<file path="src/rtl/console_io_if.sv">
// CPU-side I/O port bus shared by the CPU core and the platform console responder.
// The CPU drives the port number and write strobe; the responder returns read
// data combinationally and raises the level interrupt request.
interface console_io_if;
    logic [8:0]  io_port;
    logic [15:0] data_out;
    logic        data_out_valid;
    logic [15:0] data_in;
    logic        irq;

    modport master (
        output io_port,
        output data_out,
        output data_out_valid,
        input  data_in,
        input  irq
    );

    modport slave (
        input  io_port,
        input  data_out,
        input  data_out_valid,
        output data_in,
        output irq
    );
endinterface

</file>
<file path="src/rtl/console_io.sv">
// Platform console responder for the CPU I/O port.
// Ports: 0 end-of-program, 2 stdin (RX FIFO), 3 stdout (TX FIFO),
// 4 interrupt status, 5 interrupt mask. Reads are side-effect free and
// combinational; writes take effect on the strobed clock edge.
// RX_DEPTH and TX_DEPTH must be powers of two and at least 2.
module console_io #(
    parameter int RX_DEPTH = 16,
    parameter int TX_DEPTH = 16
) (
    input  logic        clock,
    input  logic        reset_n,
    console_io_if.slave cpu,
    input  logic [7:0]  rx_byte,
    input  logic        rx_valid,
    output logic        rx_ready,
    output logic [7:0]  tx_byte,
    output logic        tx_valid,
    input  logic        tx_ready,
    output logic        halted,
    output logic [15:0] exit_code
);

    localparam int RX_AW = $clog2(RX_DEPTH);
    localparam int TX_AW = $clog2(TX_DEPTH);

    localparam logic [RX_AW:0]   RX_FULL_CNT = (RX_AW + 1)'(RX_DEPTH);
    localparam logic [RX_AW:0]   RX_CNT_ONE  = (RX_AW + 1)'(1);
    localparam logic [RX_AW-1:0] RX_PTR_ONE  = RX_AW'(1);
    localparam logic [TX_AW:0]   TX_FULL_CNT = (TX_AW + 1)'(TX_DEPTH);
    localparam logic [TX_AW:0]   TX_CNT_ONE  = (TX_AW + 1)'(1);
    localparam logic [TX_AW-1:0] TX_PTR_ONE  = TX_AW'(1);

    localparam logic [8:0] PORT_END    = 9'd0;
    localparam logic [8:0] PORT_STDIN  = 9'd2;
    localparam logic [8:0] PORT_STDOUT = 9'd3;
    localparam logic [8:0] PORT_ISTAT  = 9'd4;
    localparam logic [8:0] PORT_IMASK  = 9'd5;

    // RX FIFO state
    logic [7:0]       rx_mem [RX_DEPTH];
    logic [RX_AW-1:0] rx_rd_ptr;
    logic [RX_AW-1:0] rx_wr_ptr;
    logic [RX_AW:0]   rx_count;
    logic             rx_empty;
    logic             rx_full;
    logic             rx_push;
    logic             rx_pop;

    // TX FIFO state
    logic [7:0]       tx_mem [TX_DEPTH];
    logic [TX_AW-1:0] tx_rd_ptr;
    logic [TX_AW-1:0] tx_wr_ptr;
    logic [TX_AW:0]   tx_count;
    logic             tx_empty;
    logic             tx_full;
    logic             tx_push;
    logic             tx_pop;

    // Interrupt and control state
    logic [1:0] mask;
    logic [1:0] pending;
    logic [1:0] status;
    logic       wr_end;
    logic       wr_stdin;
    logic       wr_stdout;
    logic       wr_imask;

    // Write decode: a write only exists in the strobed cycle.
    assign wr_end    = cpu.data_out_valid && (cpu.io_port == PORT_END);
    assign wr_stdin  = cpu.data_out_valid && (cpu.io_port == PORT_STDIN);
    assign wr_stdout = cpu.data_out_valid && (cpu.io_port == PORT_STDOUT);
    assign wr_imask  = cpu.data_out_valid && (cpu.io_port == PORT_IMASK);

    // Full/empty come from the registered counts, so push/pop decisions use
    // the pre-edge occupancy even when both happen in the same cycle.
    assign rx_empty = (rx_count == '0);
    assign rx_full  = (rx_count == RX_FULL_CNT);
    assign tx_empty = (tx_count == '0);
    assign tx_full  = (tx_count == TX_FULL_CNT);

    assign rx_ready = !rx_full;
    assign rx_push  = rx_valid && !rx_full;
    assign rx_pop   = wr_stdin && !rx_empty;

    assign tx_push  = wr_stdout && !tx_full;
    assign tx_pop   = tx_ready && !tx_empty;
    assign tx_valid = !tx_empty;
    // Storage is not reset; gate the head so the output is a clean 0 when empty.
    assign tx_byte  = tx_empty ? 8'h00 : tx_mem[tx_rd_ptr];

    // Interrupt status depends only on registered state, never on the CPU bus.
    assign pending = {!tx_full, !rx_empty};
    assign status  = pending & mask;
    assign cpu.irq = |status;

    // RX storage write; data array carries no reset.
    always_ff @(posedge clock) begin
        if (rx_push) begin
            rx_mem[rx_wr_ptr] <= rx_byte;
        end
    end

    // RX pointers and occupancy; pointers wrap naturally at a power-of-two depth.
    always_ff @(posedge clock or negedge reset_n) begin
        if (!reset_n) begin
            rx_rd_ptr <= '0;
            rx_wr_ptr <= '0;
            rx_count  <= '0;
        end else begin
            if (rx_push) begin
                rx_wr_ptr <= rx_wr_ptr + RX_PTR_ONE;
            end
            if (rx_pop) begin
                rx_rd_ptr <= rx_rd_ptr + RX_PTR_ONE;
            end
            case ({rx_push, rx_pop})
                2'b10:   rx_count <= rx_count + RX_CNT_ONE;
                2'b01:   rx_count <= rx_count - RX_CNT_ONE;
                default: rx_count <= rx_count;
            endcase
        end
    end

    // TX storage write; data array carries no reset.
    always_ff @(posedge clock) begin
        if (tx_push) begin
            tx_mem[tx_wr_ptr] <= cpu.data_out[7:0];
        end
    end

    // TX pointers and occupancy; a push into a full FIFO is dropped even if it drains this cycle.
    always_ff @(posedge clock or negedge reset_n) begin
        if (!reset_n) begin
            tx_rd_ptr <= '0;
            tx_wr_ptr <= '0;
            tx_count  <= '0;
        end else begin
            if (tx_push) begin
                tx_wr_ptr <= tx_wr_ptr + TX_PTR_ONE;
            end
            if (tx_pop) begin
                tx_rd_ptr <= tx_rd_ptr + TX_PTR_ONE;
            end
            case ({tx_push, tx_pop})
                2'b10:   tx_count <= tx_count + TX_CNT_ONE;
                2'b01:   tx_count <= tx_count - TX_CNT_ONE;
                default: tx_count <= tx_count;
            endcase
        end
    end

    // Sticky halt with the exit code of the first end-of-program write, plus the interrupt mask.
    always_ff @(posedge clock or negedge reset_n) begin
        if (!reset_n) begin
            halted    <= 1'b0;
            exit_code <= 16'h0000;
            mask      <= 2'b00;
        end else begin
            if (wr_end && !halted) begin
                halted    <= 1'b1;
                exit_code <= cpu.data_out;
            end
            if (wr_imask) begin
                mask <= cpu.data_out[1:0];
            end
        end
    end

    // Combinational read mux; unmapped ports (including CPU-owned port 1) read 0.
    always_comb begin
        cpu.data_in = 16'h0000;
        case (cpu.io_port)
            PORT_STDIN:  cpu.data_in = rx_empty ? 16'h8000 : {8'h00, rx_mem[rx_rd_ptr]};
            PORT_STDOUT: cpu.data_in = {15'd0, !tx_full};
            PORT_ISTAT:  cpu.data_in = {14'd0, status};
            PORT_IMASK:  cpu.data_in = {14'd0, mask};
            default:     cpu.data_in = 16'h0000;
        endcase
    end

endmodule
</file>
<file path="src/flat_wrapper.sv">
// flat-port wrapper written by rule: the top's interface ports become plain ports
module console_io_flat 
#(
    parameter int RX_DEPTH = 16,
    parameter int TX_DEPTH = 16
)
  (clock, reset_n, rx_byte, rx_valid, rx_ready, tx_byte, tx_valid, tx_ready, halted, exit_code, cpu_io_port, cpu_data_out, cpu_data_out_valid, cpu_data_in, cpu_irq);
  console_io_if cpu_i ();
  input  logic clock;
  input  logic reset_n;
  input  logic [7:0] rx_byte;
  input  logic rx_valid;
  output logic rx_ready;
  output logic [7:0] tx_byte;
  output logic tx_valid;
  input  logic tx_ready;
  output logic halted;
  output logic [15:0] exit_code;
  input wire logic [$bits(cpu_i.io_port)-1:0] cpu_io_port;
  input wire logic [$bits(cpu_i.data_out)-1:0] cpu_data_out;
  input wire logic [$bits(cpu_i.data_out_valid)-1:0] cpu_data_out_valid;
  output wire logic [$bits(cpu_i.data_in)-1:0] cpu_data_in;
  output wire logic [$bits(cpu_i.irq)-1:0] cpu_irq;
  assign cpu_i.io_port = cpu_io_port;
  assign cpu_i.data_out = cpu_data_out;
  assign cpu_i.data_out_valid = cpu_data_out_valid;
  assign cpu_data_in = cpu_i.data_in;
  assign cpu_irq = cpu_i.irq;
  console_io #(.RX_DEPTH(RX_DEPTH), .TX_DEPTH(TX_DEPTH)) u_core (.clock(clock), .reset_n(reset_n), .cpu(cpu_i), .rx_byte(rx_byte), .rx_valid(rx_valid), .rx_ready(rx_ready), .tx_byte(tx_byte), .tx_valid(tx_valid), .tx_ready(tx_ready), .halted(halted), .exit_code(exit_code));
endmodule
</file>
<file path="config.mk">
export PLATFORM = asap7
export DESIGN_NAME = console_io_flat
export DESIGN_NICKNAME = d
export VERILOG_FILES = /design/src/rtl/console_io_if.sv /design/src/rtl/console_io.sv /design/src/flat_wrapper.sv
export SDC_FILE = /design/constraint.sdc
export NUM_CORES = 1
export LEC_CHECK = 0
export BUFFER_PORTS_ARGS = -buffer_cell BUFx2_ASAP7_75t_R
export CAP_MARGIN = 20
export CORE_UTILIZATION = 30
export CORNER = WC
export DETAILED_ROUTE_END_ITERATION = 7
export PLACE_DENSITY_LB_ADDON = 0.3
export SYNTH_ARGS = -nofsm -noshare
export SYNTH_HDL_FRONTEND = slang
export SYNTH_SLANG_ARGS = --single-unit
export TNS_END_PERCENT = 100
</file>
<file path="constraint.sdc">
# times in ps, capacitances in fF
create_clock -name clock -period 1379 [get_ports clock]
set_input_delay 275.8 -clock clock [delete_from_list [all_inputs] [get_ports clock]]
set_output_delay 275.8 -clock clock [all_outputs]
set_load 5 [all_outputs]
</file>
==> results of run 1 <==
## report_power, final
group	leakage (nW)	internal, mW	switching, mW
combinational	1570	0.153	0.134
sequential	863	0.297	0.0448
clock	150	0.0821	0.0709
total	2580	0.532	0.250
## synthesized netlist by cell type (2+ instances only)
| cell | instances | area share |
|---|---|---|
| AND2x2 | 8 | 0.0032 |
| AND3x1 | 140 | 0.056 |
| AND4x1 | 12 | 0.0056 |
| AND5x1 | 2 | 0.0011 |
| AND5x2 | 9 | 0.012 |
| AO21x1 | 227 | 0.092 |
| AO21x2 | 7 | 0.0033 |
| AOI21x1 | 6 | 0.0032 |
| BUFx2 | 124 | 0.042 |
| BUFx3 | 15 | 0.0060 |
| BUFx6f | 5 | 0.0034 |
| DFFASRHQNx1 | 45 | 0.079 |
| DFFHQNx1 | 256 | 0.34 |
| FAx1 | 4 | 0.0038 |
| INVx1 | 244 | 0.049 |
| NAND2x1 | 205 | 0.083 |
| NOR2x1 | 126 | 0.051 |
| OA211x2 | 128 | 0.069 |
| OA21x2 | 76 | 0.036 |
| OA33x2 | 2 | 0.0013 |
| OAI21x1 | 7 | 0.0038 |
| OR2x2 | 6 | 0.0024 |
| OR3x1 | 61 | 0.025 |
| OR4x1 | 10 | 0.0047 |
| OR4x2 | 2 | 0.0011 |
| OR5x1 | 5 | 0.0027 |
| OR5x2 | 3 | 0.0018 |
| XNOR2x2 | 16 | 0.012 |
## metal layers
metal,vias to the layer above,track usage
M3,645,0.1345
M6,0,0
M2,8167,0.1630
M5,0,0.01076
M1,5764,-
M4,85,0.01255
M7,-,0
## placed cells by master (no fill, tap or decap), drive strengths merged, types with 61 or more instances in the layout
master	synthesis	final
OR3	61	61
NOR2	126	126
INV	244	246
NAND2	205	205
DFFHQN	256	256
BUF	144	118
AO21	234	234
OA21	76	76
OA211	128	128
AND3	140	140
## logic make-up after synthesis
| group | after synthesis |
|---|---|
| flip-flops | 301 |
| XOR/XNOR | 17 |
| other | 2 |
| adder cells (fa/ha/maj) | 4 |
| AND/OR/NAND/NOR | 590 |
| buffers and inverters | 388 |
| AO/OA/AOI/OAI | 456 |
## registers in the layout (all words and copies together) (netlist names)
register          cells
u_core.exit_code     16
u_core.halted         1
u_core.mask           2
u_core.rx_count       5
u_core.rx_mem       128
u_core.rx_rd_ptr      4
u_core.rx_wr_ptr      4
u_core.tx_count       5
u_core.tx_mem       128
u_core.tx_rd_ptr      4
u_core.tx_wr_ptr      4
## area by class of cell
cell class / instances / area, um2 / area share
multi-input combinational: 1067 / 103.4 / 0.4513
sequential: 301 / 91.71 / 0.4004
inverter: 244 / 10.67 / 0.04660
tap: 248 / 7.232 / 0.03157
clock buffer: 29 / 6.955 / 0.03036
timing repair buffer: 89 / 6.605 / 0.02884
tie: 52 / 2.274 / 0.009931
clock inverter: 2 / 0.2187 / 0.0009549
## metrics by stage
stage	instances	hold slack, ps
after CTS	2032	77.30
after detailed placement	2001	77.18
after global routing	2032	78.81
after floorplan	1808	74.36
after global placement	2001	76.84
final	2032	76.38
## worst register-to-register path, stage delays in order, from the launching register on
cell,delay (ps)
DFFASRHQNx1,117
AND4x1,58
AOI21x1,24
BUFx2,81
OR4x1,67
INVx1,35
FAx1,56
INVx1,38
FAx1,40
INVx1,28
OR4x1,54
OA21x2,30
XOR2x2,48
## worst paths after layout
check	slack (ps)	end	cells after the start
hold / removal	76	u_core.rx_mem[10][1]	1
min in group asynchronous	170	u_core.halted	1
max in group asynchronous	1033	u_core.tx_rd_ptr[2]	2
setup reg to reg	675	u_core.rx_count[3]	12
setup / recovery	322	cpu_data_in[5]	8
hold reg to reg	76	u_core.rx_mem[10][1]	1
==> flow_summary.toml, run 1 <==
[clock_tree]
clockBufferDepth = 3
ctsRootBufferMaster = "BUFx8"
htreeDepth = 1
clk_latency_ps = 127
cts_hold_buf = 0
cts_tree = "done"
cts_setup_buffers = 0
numClockSinks = 301
cts_buffers = 18
cts_resized = 0
clk_pin_slew_worst_paths_ps = 22

[worst_setup_path]
crit_chain = "BUFx5 -> BUFx2 -> NAND2x1 -> OA211x2 -> OR3x1 -> AND3x1 -> OA21x2 -> BUFx2"
cp_max_fo = 90
worstPathRequired_ps = 1103
end_kind = "primary output"
cpMaxStageDelayCell = "BUFx2"
critPathTopFamily = "buffers and inverters"
crit_type = "reg -> out"
crit_start = "u_core.rx_rd_ptr[0]"
cp.buffers_inverters = 3
start_kind = "register"
cpPeakStageDelay_ps = 145
r2r-start = "u_core.rx_count[2]"
crit_top_cell = "BUFx2"
cp.arrival_ps = 781

[worst_hold_path]
holdCritStartpoint = "u_core.rx_mem[10][1]"
min_path_type = "reg -> reg"

[routing]
vias_per_cell = 7.215
wirelength_m2_mm = 1.995
vias = 14661
routedWlPerCell_um = 2.301
dr_wl_m3_mm = 2.265
first_pass_iters = 4
drtIter0Drc = 325
drc = 0
m4_length_um = 311
antenna_left = 0
wl_mm = 4.676
top_layer = "M5"

[yosys]
ys_seq_elements = 301
syn-cell-area_um2 = 216.9
ys_dominant_reg_cell = "DFFHQNx1"
syn_inst = 1758
yosysWarnings = 1
yosys.area_share.adder = 0.003764
synth_seq_area_share = 0.4228
synth_comb_area_leader = "simple AND/OR/NAND/NOR gates"
synth_xor_area_frac = 0.01257
netlist-cell-type-count = 35
synth_compound_area_frac = 0.2102
syn_area_per_cell_um2 = 0.1234
async_reset_ff_frac = 0.1495
synth-simple-area-share = 0.2500

[cells_and_area]
fillers = 3347
diodes = 0
syn2layout_area_growth_pct = 5.585
stdcell_area_um2 = 229.0
drive_gt1_frac = 0.2124
final_nets = 1815
final_util = 0.3193

[timing]
worst_pin_slew_ps = 290.3
fmax_ghz = 0.9461
min_period_over_period = 0.7665
drv_slew = 0
clock_skew_ps = 12.31
finalHoldViolations = 0
fin_ws_ps = 322.0
max_slew_margin = 0.09279
timing.final.crit_period_ps = 1057
final.setup.tns_ps = 0
grt_setup_unrepaired = "false"
finalSetupViolCount = 0

[power_and_ir_drop]
p_leak_nw = 2579
p_total_mw = 0.7843
pwr_density_cell_nw_per_um2 = 3424
irDropWorstVdd_v = 0.001619

[global_route]
grt-ovfl-total = 0
grt_pass1_wl_mm = 7.151
grtUsageTotal = 0.06605
grt_pass1_vias = 13285
grt_start_max_net_pins = 110

[floorplanning]
die_h_um = 28.89
top_level_ports = 82
initial_core_util = 0.3024
fp-row-count = 99
die_x_um = 28.89
dieArea_um2 = 834.6
core-area_um2 = 717.4

[placement]
gp_congestion = 0.5574
io_buffers = 74
hpwl_mm = 3.040
postPlaceCellArea_um2 = 221.9
place_ws_ps = 414.7

[outcome]
status = "finished, final reports clean"

[job]
maxCapViolCount = 0
(Power assumes the default switching activity.)
==> run 2, diff against run 1 <==
- ABC_AREA: not set -> 1
- clock period: 1379 -> 854 ps (I/O delays scaled with it)
==> run 2 against run 1 <==
- clock-buffer cell count stayed put
- global-route usage is 0.39 points higher
- total power is 53% higher
- flip-flop and latch count stayed put
- sequential share of layout area is 4.7 points lower
- via count is 9.4% higher
- critical path depth is 1 lower
- synthesized area is 14% higher
- non-clock buffer count is 16 higher
- worst setup slack worse by 290 ps
- cell count is 9.0% higher
- routed wire length is 17% higher
- critical endpoint is now cpu_data_in[3]
- largest power group unchanged
- highest routed layer unchanged
==> flow_summary.toml, run 2 <==
[outcome]
status = "finished, final reports clean"

[global_route]
grt_start_max_net_pins = 67
grt_pass1_wl_mm = 8.357
grt-ovfl-total = 0
grtUsageTotal = 0.06996
grt_pass1_vias = 14841

[placement]
gp_congestion = 0.5388
hpwl_mm = 3.620
io_buffers = 74
placedCellCount = 2181

[cells_and_area]
diodes = 0
fillers = 3768
drive_gt1_frac = 0.1860
multi_input_area_um2 = 131.3
top_regs = "u_core.rx_mem x128, u_core.tx_mem x128, u_core.exit_code x16"
final_cell_mix = "NAND2x1 (352), DFFHQNx1 (256), INVx1 (224)"
final_nets = 1981
syn2layout_area_growth_pct = 5.285
seqCellArea_um2 = 91.71
final_common_cell = "NAND2x1"
final_cells = 2215

[worst_setup_path]
start_kind = "register"
reg2reg_slack_ps = 152
critPathTopFamily = "buffers and inverters"
cp_max_fo = 27
cp.buffers_inverters = 3
cp.arrival_ps = 651
crit_chain = "INVx2 -> BUFx2 -> AOI21x1 -> AO221x1 -> AOI21x1 -> NOR2x1 -> BUFx2"
rr_endpoint = "u_core.tx_count[3]"
cpPeakStageDelay_ps = 127
cpMaxStageDelayCell = "DFFASRHQNx1"
crit_type = "reg -> out"
worstPathRequired_ps = 683
end_kind = "primary output"
reg2reg_depth = 13
r2r-start = "u_core.tx_count[3]"

[timing]
finalHoldViolations = 0
worst_pin_slew_ps = 271.2
drv_slew = 0
min_period_over_period = 0.9629
clock_skew_ps = 15.63
finalSetupViolCount = 0
grt_setup_unrepaired = "false"
timing.final.crit_period_ps = 822.3
max_slew_margin = 0.1525
final.setup.tns_ps = 0
fmax_ghz = 1.216

[yosys]
async_reset_ff_frac = 0.1495
yosysMostFrequentCell = "NAND2x1"
syn_inst = 1926
ys_seq_elements = 301
yosysWarnings = 1
ys_dominant_reg_cell = "DFFHQNx1"
synthTopCellsByArea = "DFFHQNx1 (30%), NAND2x1 (13%), OAI21x1 (7.6%)"
synth_top_area_frac = 0.3030
syn_area_per_cell_um2 = 0.1279
netlist-cell-type-count = 39
synth_seq_area_share = 0.3722
yosysTopAreaCell = "DFFHQNx1"
syn-cell-area_um2 = 246.4
synth.top_cells.by_count = "NAND2x1 (353), DFFHQNx1 (256), INVx1 (230)"

[job]
maxCapViolCount = 0

[clock_tree]
clk_pin_slew_worst_paths_ps = 23
cts_tree = "done"
clockBufferDepth = 3
htreeDepth = 1
clk_latency_ps = 131
cts_buffers = 19
ctsRootBufferMaster = "BUFx8"
cts_setup_buffers = 0
numClockSinks = 301

[routing]
vias_per_cell = 7.240
first_pass_iters = 4
drtIter0Drc = 296
wl_mm = 5.479
antenna_left = 0
drc = 0
vias = 16037
routedWlPerCell_um = 2.474

[power_and_ir_drop]
p_leak_nw = 2854
irDropWorstVdd_v = 0.001578
pwr_density_cell_nw_per_um2 = 4613

[floorplanning]
dieArea_um2 = 939.9
initial_core_util = 0.3036
die_x_um = 30.66
core-area_um2 = 811.4
fp-row-count = 105
top_level_ports = 82
die_h_um = 30.66

[worst_hold_path]
min_path_type = "in -> async"
run 2: cell types whose count changed after synthesis, moves of 23 or more:
| cell | previous run | this run |
|---|---|---|
| OAI21x1 | 7 | 161 |
| NAND2x1 | 205 | 353 |
| AND3x1 | 140 | 5 |
| OA211x2 | 128 | 0 |
| NAND3x1 | 0 | 116 |
| OA21x2 | 76 | 137 |
| NOR2x1 | 126 | 70 |
| OR3x1 | 61 | 9 |
| AOI21x1 | 6 | 57 |
| AO21x1 | 227 | 184 |
| BUFx3 | 15 | 58 |
| BUFx2 | 124 | 101 |
run 2: stage by stage:
step / util / total power, mW / hold WS [ps] / setup WS (ps) / area, um2
floorplan: - / 0.9009 / 72.92 / 152.4 / 248.6
global placement: 0.3101 / 0.9445 / 75.17 / 82.59 / 251.6
detailed placement: 0.3101 / 0.9474 / 76.69 / 73.97 / 251.6
CTS: 0.3196 / 1.202 / 56.75 / 18.71 / 259.3
global route: 0.3197 / 1.238 / 56.98 / 0.7991 / 259.4
finish: 0.3197 / 1.197 / 61.25 / 31.72 / 259.4
run 2: metal layers:
| layer | wire (um) | up-vias | global-route usage |
|---|---|---|---|
| M3 | 2766 | 592 | 0.1486 |
| M5 | 123 | 0 | 0.009813 |
| M6 | 0 | 0 | 0 |
| M2 | 2264 | 9200 | 0.1666 |
| M1 | - | 6152 | - |
| M4 | 324 | 93 | 0.01249 |
| M7 | 0 | - | 0 |
run 2: cells by family (layout without fill, tap and decap cells):
family | Yosys count | in the layout | synth area share
compound gates | 567 | 567 | 0.2427
xor+xnor | 17 | 17 | 0.01107
fa+ha+maj | 4 | 4 | 0.003314
buf+inv | 400 | 376 | 0.09510
flops | 301 | 301 | 0.3722
other cells | 2 | 52 | 0.0003551
simple gates | 635 | 635 | 0.2752
run 2: where the power goes:
| group | switching (mW) | internal [mW] |
|---|---|---|
| clock network | 0.119 | 0.140 |
| logic | 0.216 | 0.194 |
| registers | 0.0606 | 0.464 |
| total | 0.396 | 0.797 |
run 2: worst max path at each step:
| stage | endpoint | startpoint | cells past startpoint | slack, ps |
|---|---|---|---|---|
| after CTS | tx_byte[0] | u_core.tx_rd_ptr[0] | 7 | 19 |
| after floorplan | u_core.tx_count[3] | cpu_io_port[6] | 14 | 152 |
| after global placement | u_core.tx_count[3] | cpu_io_port[0] | 16 | 83 |
| final | cpu_data_in[3] | u_core.rx_rd_ptr[1] | 7 | 32 |
| after global routing | cpu_data_in[2] | u_core.rx_rd_ptr[1] | 7 | 0.8 |
| after detailed placement | u_core.tx_count[3] | cpu_io_port[0] | 16 | 74 |
run 2: timing repair:
| item | in CTS | in global routing |
|---|---|---|
| endpoints found under the setup margin | 0 | 4 |
| gates resized for setup | 0 | 2 |
| endpoints found under the hold margin | 0 | 0 |
| hold buffers | 0 | 0 |
run 2: cell type report:
type	count	area share
Clock buffer	29	0.02782
Clock inverter	5	0.001686
Inverter	237	0.04092
Multi-Input combinational cell	1223	0.5060
Sequential cell	301	0.3535
Tap cell	263	0.02957
Tie cell	52	0.008768
Timing Repair Buffer	105	0.03165
==> run 3, diff against run 2 <==
- CORE_UTILIZATION: 30 -> 56
==> run 3 against run 2 <==
- routed wire length is 10% lower
- worst hold slack worse by 19 ps
- critical endpoint is now cpu_data_in[5]
- register-to-register slack better by 6 ps
- clock-buffer cell count rose by 33
- combinational power shrank 1%
- via count rose by 0.55%
==> flow_summary.toml, run 3 (synthesis gave the netlist of run 2 again) <==
[outcome]
status = "finished, final reports clean"

[global_route]
grt_pass1_vias = 14722
grtUsageTotal = 0.1114
grt_pass1_wl_mm = 7.675
grt-ovfl-total = 0
grt_start_max_net_pins = 67

[timing]
finalHoldViolations = 0
min_period_over_period = 0.9675
max_slew_margin = 0.1357
worst_pin_slew_ps = 276.6
whs_ps = 42.63
final.setup.tns_ps = 0
fmax_ghz = 1.210
drv_slew = 0
timing.final.crit_period_ps = 826.3
finalSetupViolCount = 0
clock_skew_ps = 11.16

[worst_setup_path]
worstPathRequired_ps = 683
end_kind = "primary output"
start_kind = "register"
crit_type = "reg -> out"
cp_max_fo = 34
cp.arrival_ps = 655

[power_and_ir_drop]
irDropWorstVdd_v = 0.002248
switching_power_mw = 0.3921
clockPowerShare = 0.221
pwr-share-comb = 0.338
p_int_mw = 0.8045
pwr_density_cell_nw_per_um2 = 4661
switching_share = 0.3269
p_leak_nw = 2850
p_seq_frac = 0.441
p_total_mw = 1.199

[floorplanning]
fp-row-count = 77
dieArea_um2 = 527.9
die_x_um = 22.98
core-area_um2 = 434.5
initial_core_util = 0.5671
die_h_um = 22.98
top_level_ports = 82

[cells_and_area]
final_util = 0.5923
stdcell_area_um2 = 257.3
syn2layout_area_growth_pct = 4.444
final_nets = 2000
final_cell_mix = "NAND2x1 (352), DFFHQNx1 (256), INVx1 (223)"
top_regs = "u_core.rx_mem x128, u_core.tx_mem x128, u_core.exit_code x16"
fillers = 2254
final_common_cell = "NAND2x1"
diodes = 0
drive_gt1_frac = 0.1983

[clock_tree]
clk_pin_slew_worst_paths_ps = 24
ctsRootBufferMaster = "BUFx4"
cts_setup_buffers = 0
cts_resized = 0
clockBufferDepth = 3
clk_latency_ps = 146
cts_buffers = 39
htreeDepth = 2
cts_tree = "done"
cts_hold_buf = 0
numClockSinks = 301

[routing]
dr_wl_m3_mm = 2.445
top_layer = "M5"
drc = 0
vias = 16125
first_pass_iters = 4
vias_per_cell = 7.549
routedWlPerCell_um = 2.302
drtIter0Drc = 306
wl_mm = 4.917
wirelength_m2_mm = 1.889
m4_length_um = 481
antenna_left = 0

[placement]
gp_congestion = 0.5527
postPlaceCellArea_um2 = 248.2
hpwl_mm = 3.211
io_buffers = 74

[job]
maxCapViolCount = 0

[worst_hold_path]
min_path_type = "in -> async"
## run 3: cell types whose count changed in the layout (fill, tap and decap cells not counted), sizes merged
| cell | change |
|---|---|
| INV | -2 |
| BUF | +32 |
## run 3: layout make-up
cell class / instances / area, um2 / share of cell area
tie: 52 / 2.274 / 0.008839
inverter: 237 / 10.61 / 0.04125
clock buffer: 62 / 8.763 / 0.03405
sequential: 301 / 91.71 / 0.3564
clock inverter: 3 / 0.2187 / 0.0008499
multi-input combinational: 1223 / 131.2 / 0.5099
timing repair buffer: 104 / 8.048 / 0.03128
tap: 154 / 4.491 / 0.01745
## run 3: path summary, 6_finish.rpt
| check | cells past startpoint | to | start | slack [ps] |
|---|---|---|---|---|
| worst max-delay path | 8 | cpu_data_in[5] | u_core.rx_rd_ptr[0] | 28 |
| worst min-delay path | 1 | u_core.tx_rd_ptr[1] | reset_n | 43 |
| max in group asynchronous | 2 | u_core.rx_wr_ptr[0] | reset_n | 632 |
| worst max register to register | 13 | u_core.tx_count[3] | u_core.tx_count[3] | 157 |
| worst min register to register | 1 | u_core.rx_mem[7][4] | u_core.rx_mem[7][4] | 77 |
| min in group clock | 2 | u_core.exit_code[12] | cpu_data_out[12] | 58 |
## run 3: metal layers
| metal | GRT usage | up-vias |
|---|---|---|
| M5 | 0.01861 | 0 |
| M3 | 0.2305 | 821 |
| M4 | 0.02727 | 102 |
| M7 | 0 | - |
| M6 | 0 | 0 |
| M2 | 0.2650 | 9002 |
| M1 | - | 6200 |
## run 3: critical path, cell delays in order, from the launching register on
cell and delay (ps):
DFFASRHQNx1 103, BUFx2 136, OR2x2 73, OA21x2 34
OAI21x1 16, AO21x1 38, OAI21x1 23, NOR2x1 22
BUFx2 47
## run 3: power groups by stage
stage          logic [mW]  clock network, mW  registers [mW]
6_report            0.406              0.265           0.529
5_1_grt             0.425              0.279           0.534
4_1_cts             0.404              0.267           0.529
3_5_place_dp        0.403                  0           0.539
3_3_place_gp        0.399                  0           0.538
2_1_floorplan       0.373                  0           0.528
## run 3: per-stage QoR
step	cells	setup WS, ps
after floorplan	1976	152.4
after global placement	2071	92.01
after detailed placement	2071	82.32
after CTS	2136	13.58
after global routing	2136	-0.1121
final	2136	27.71
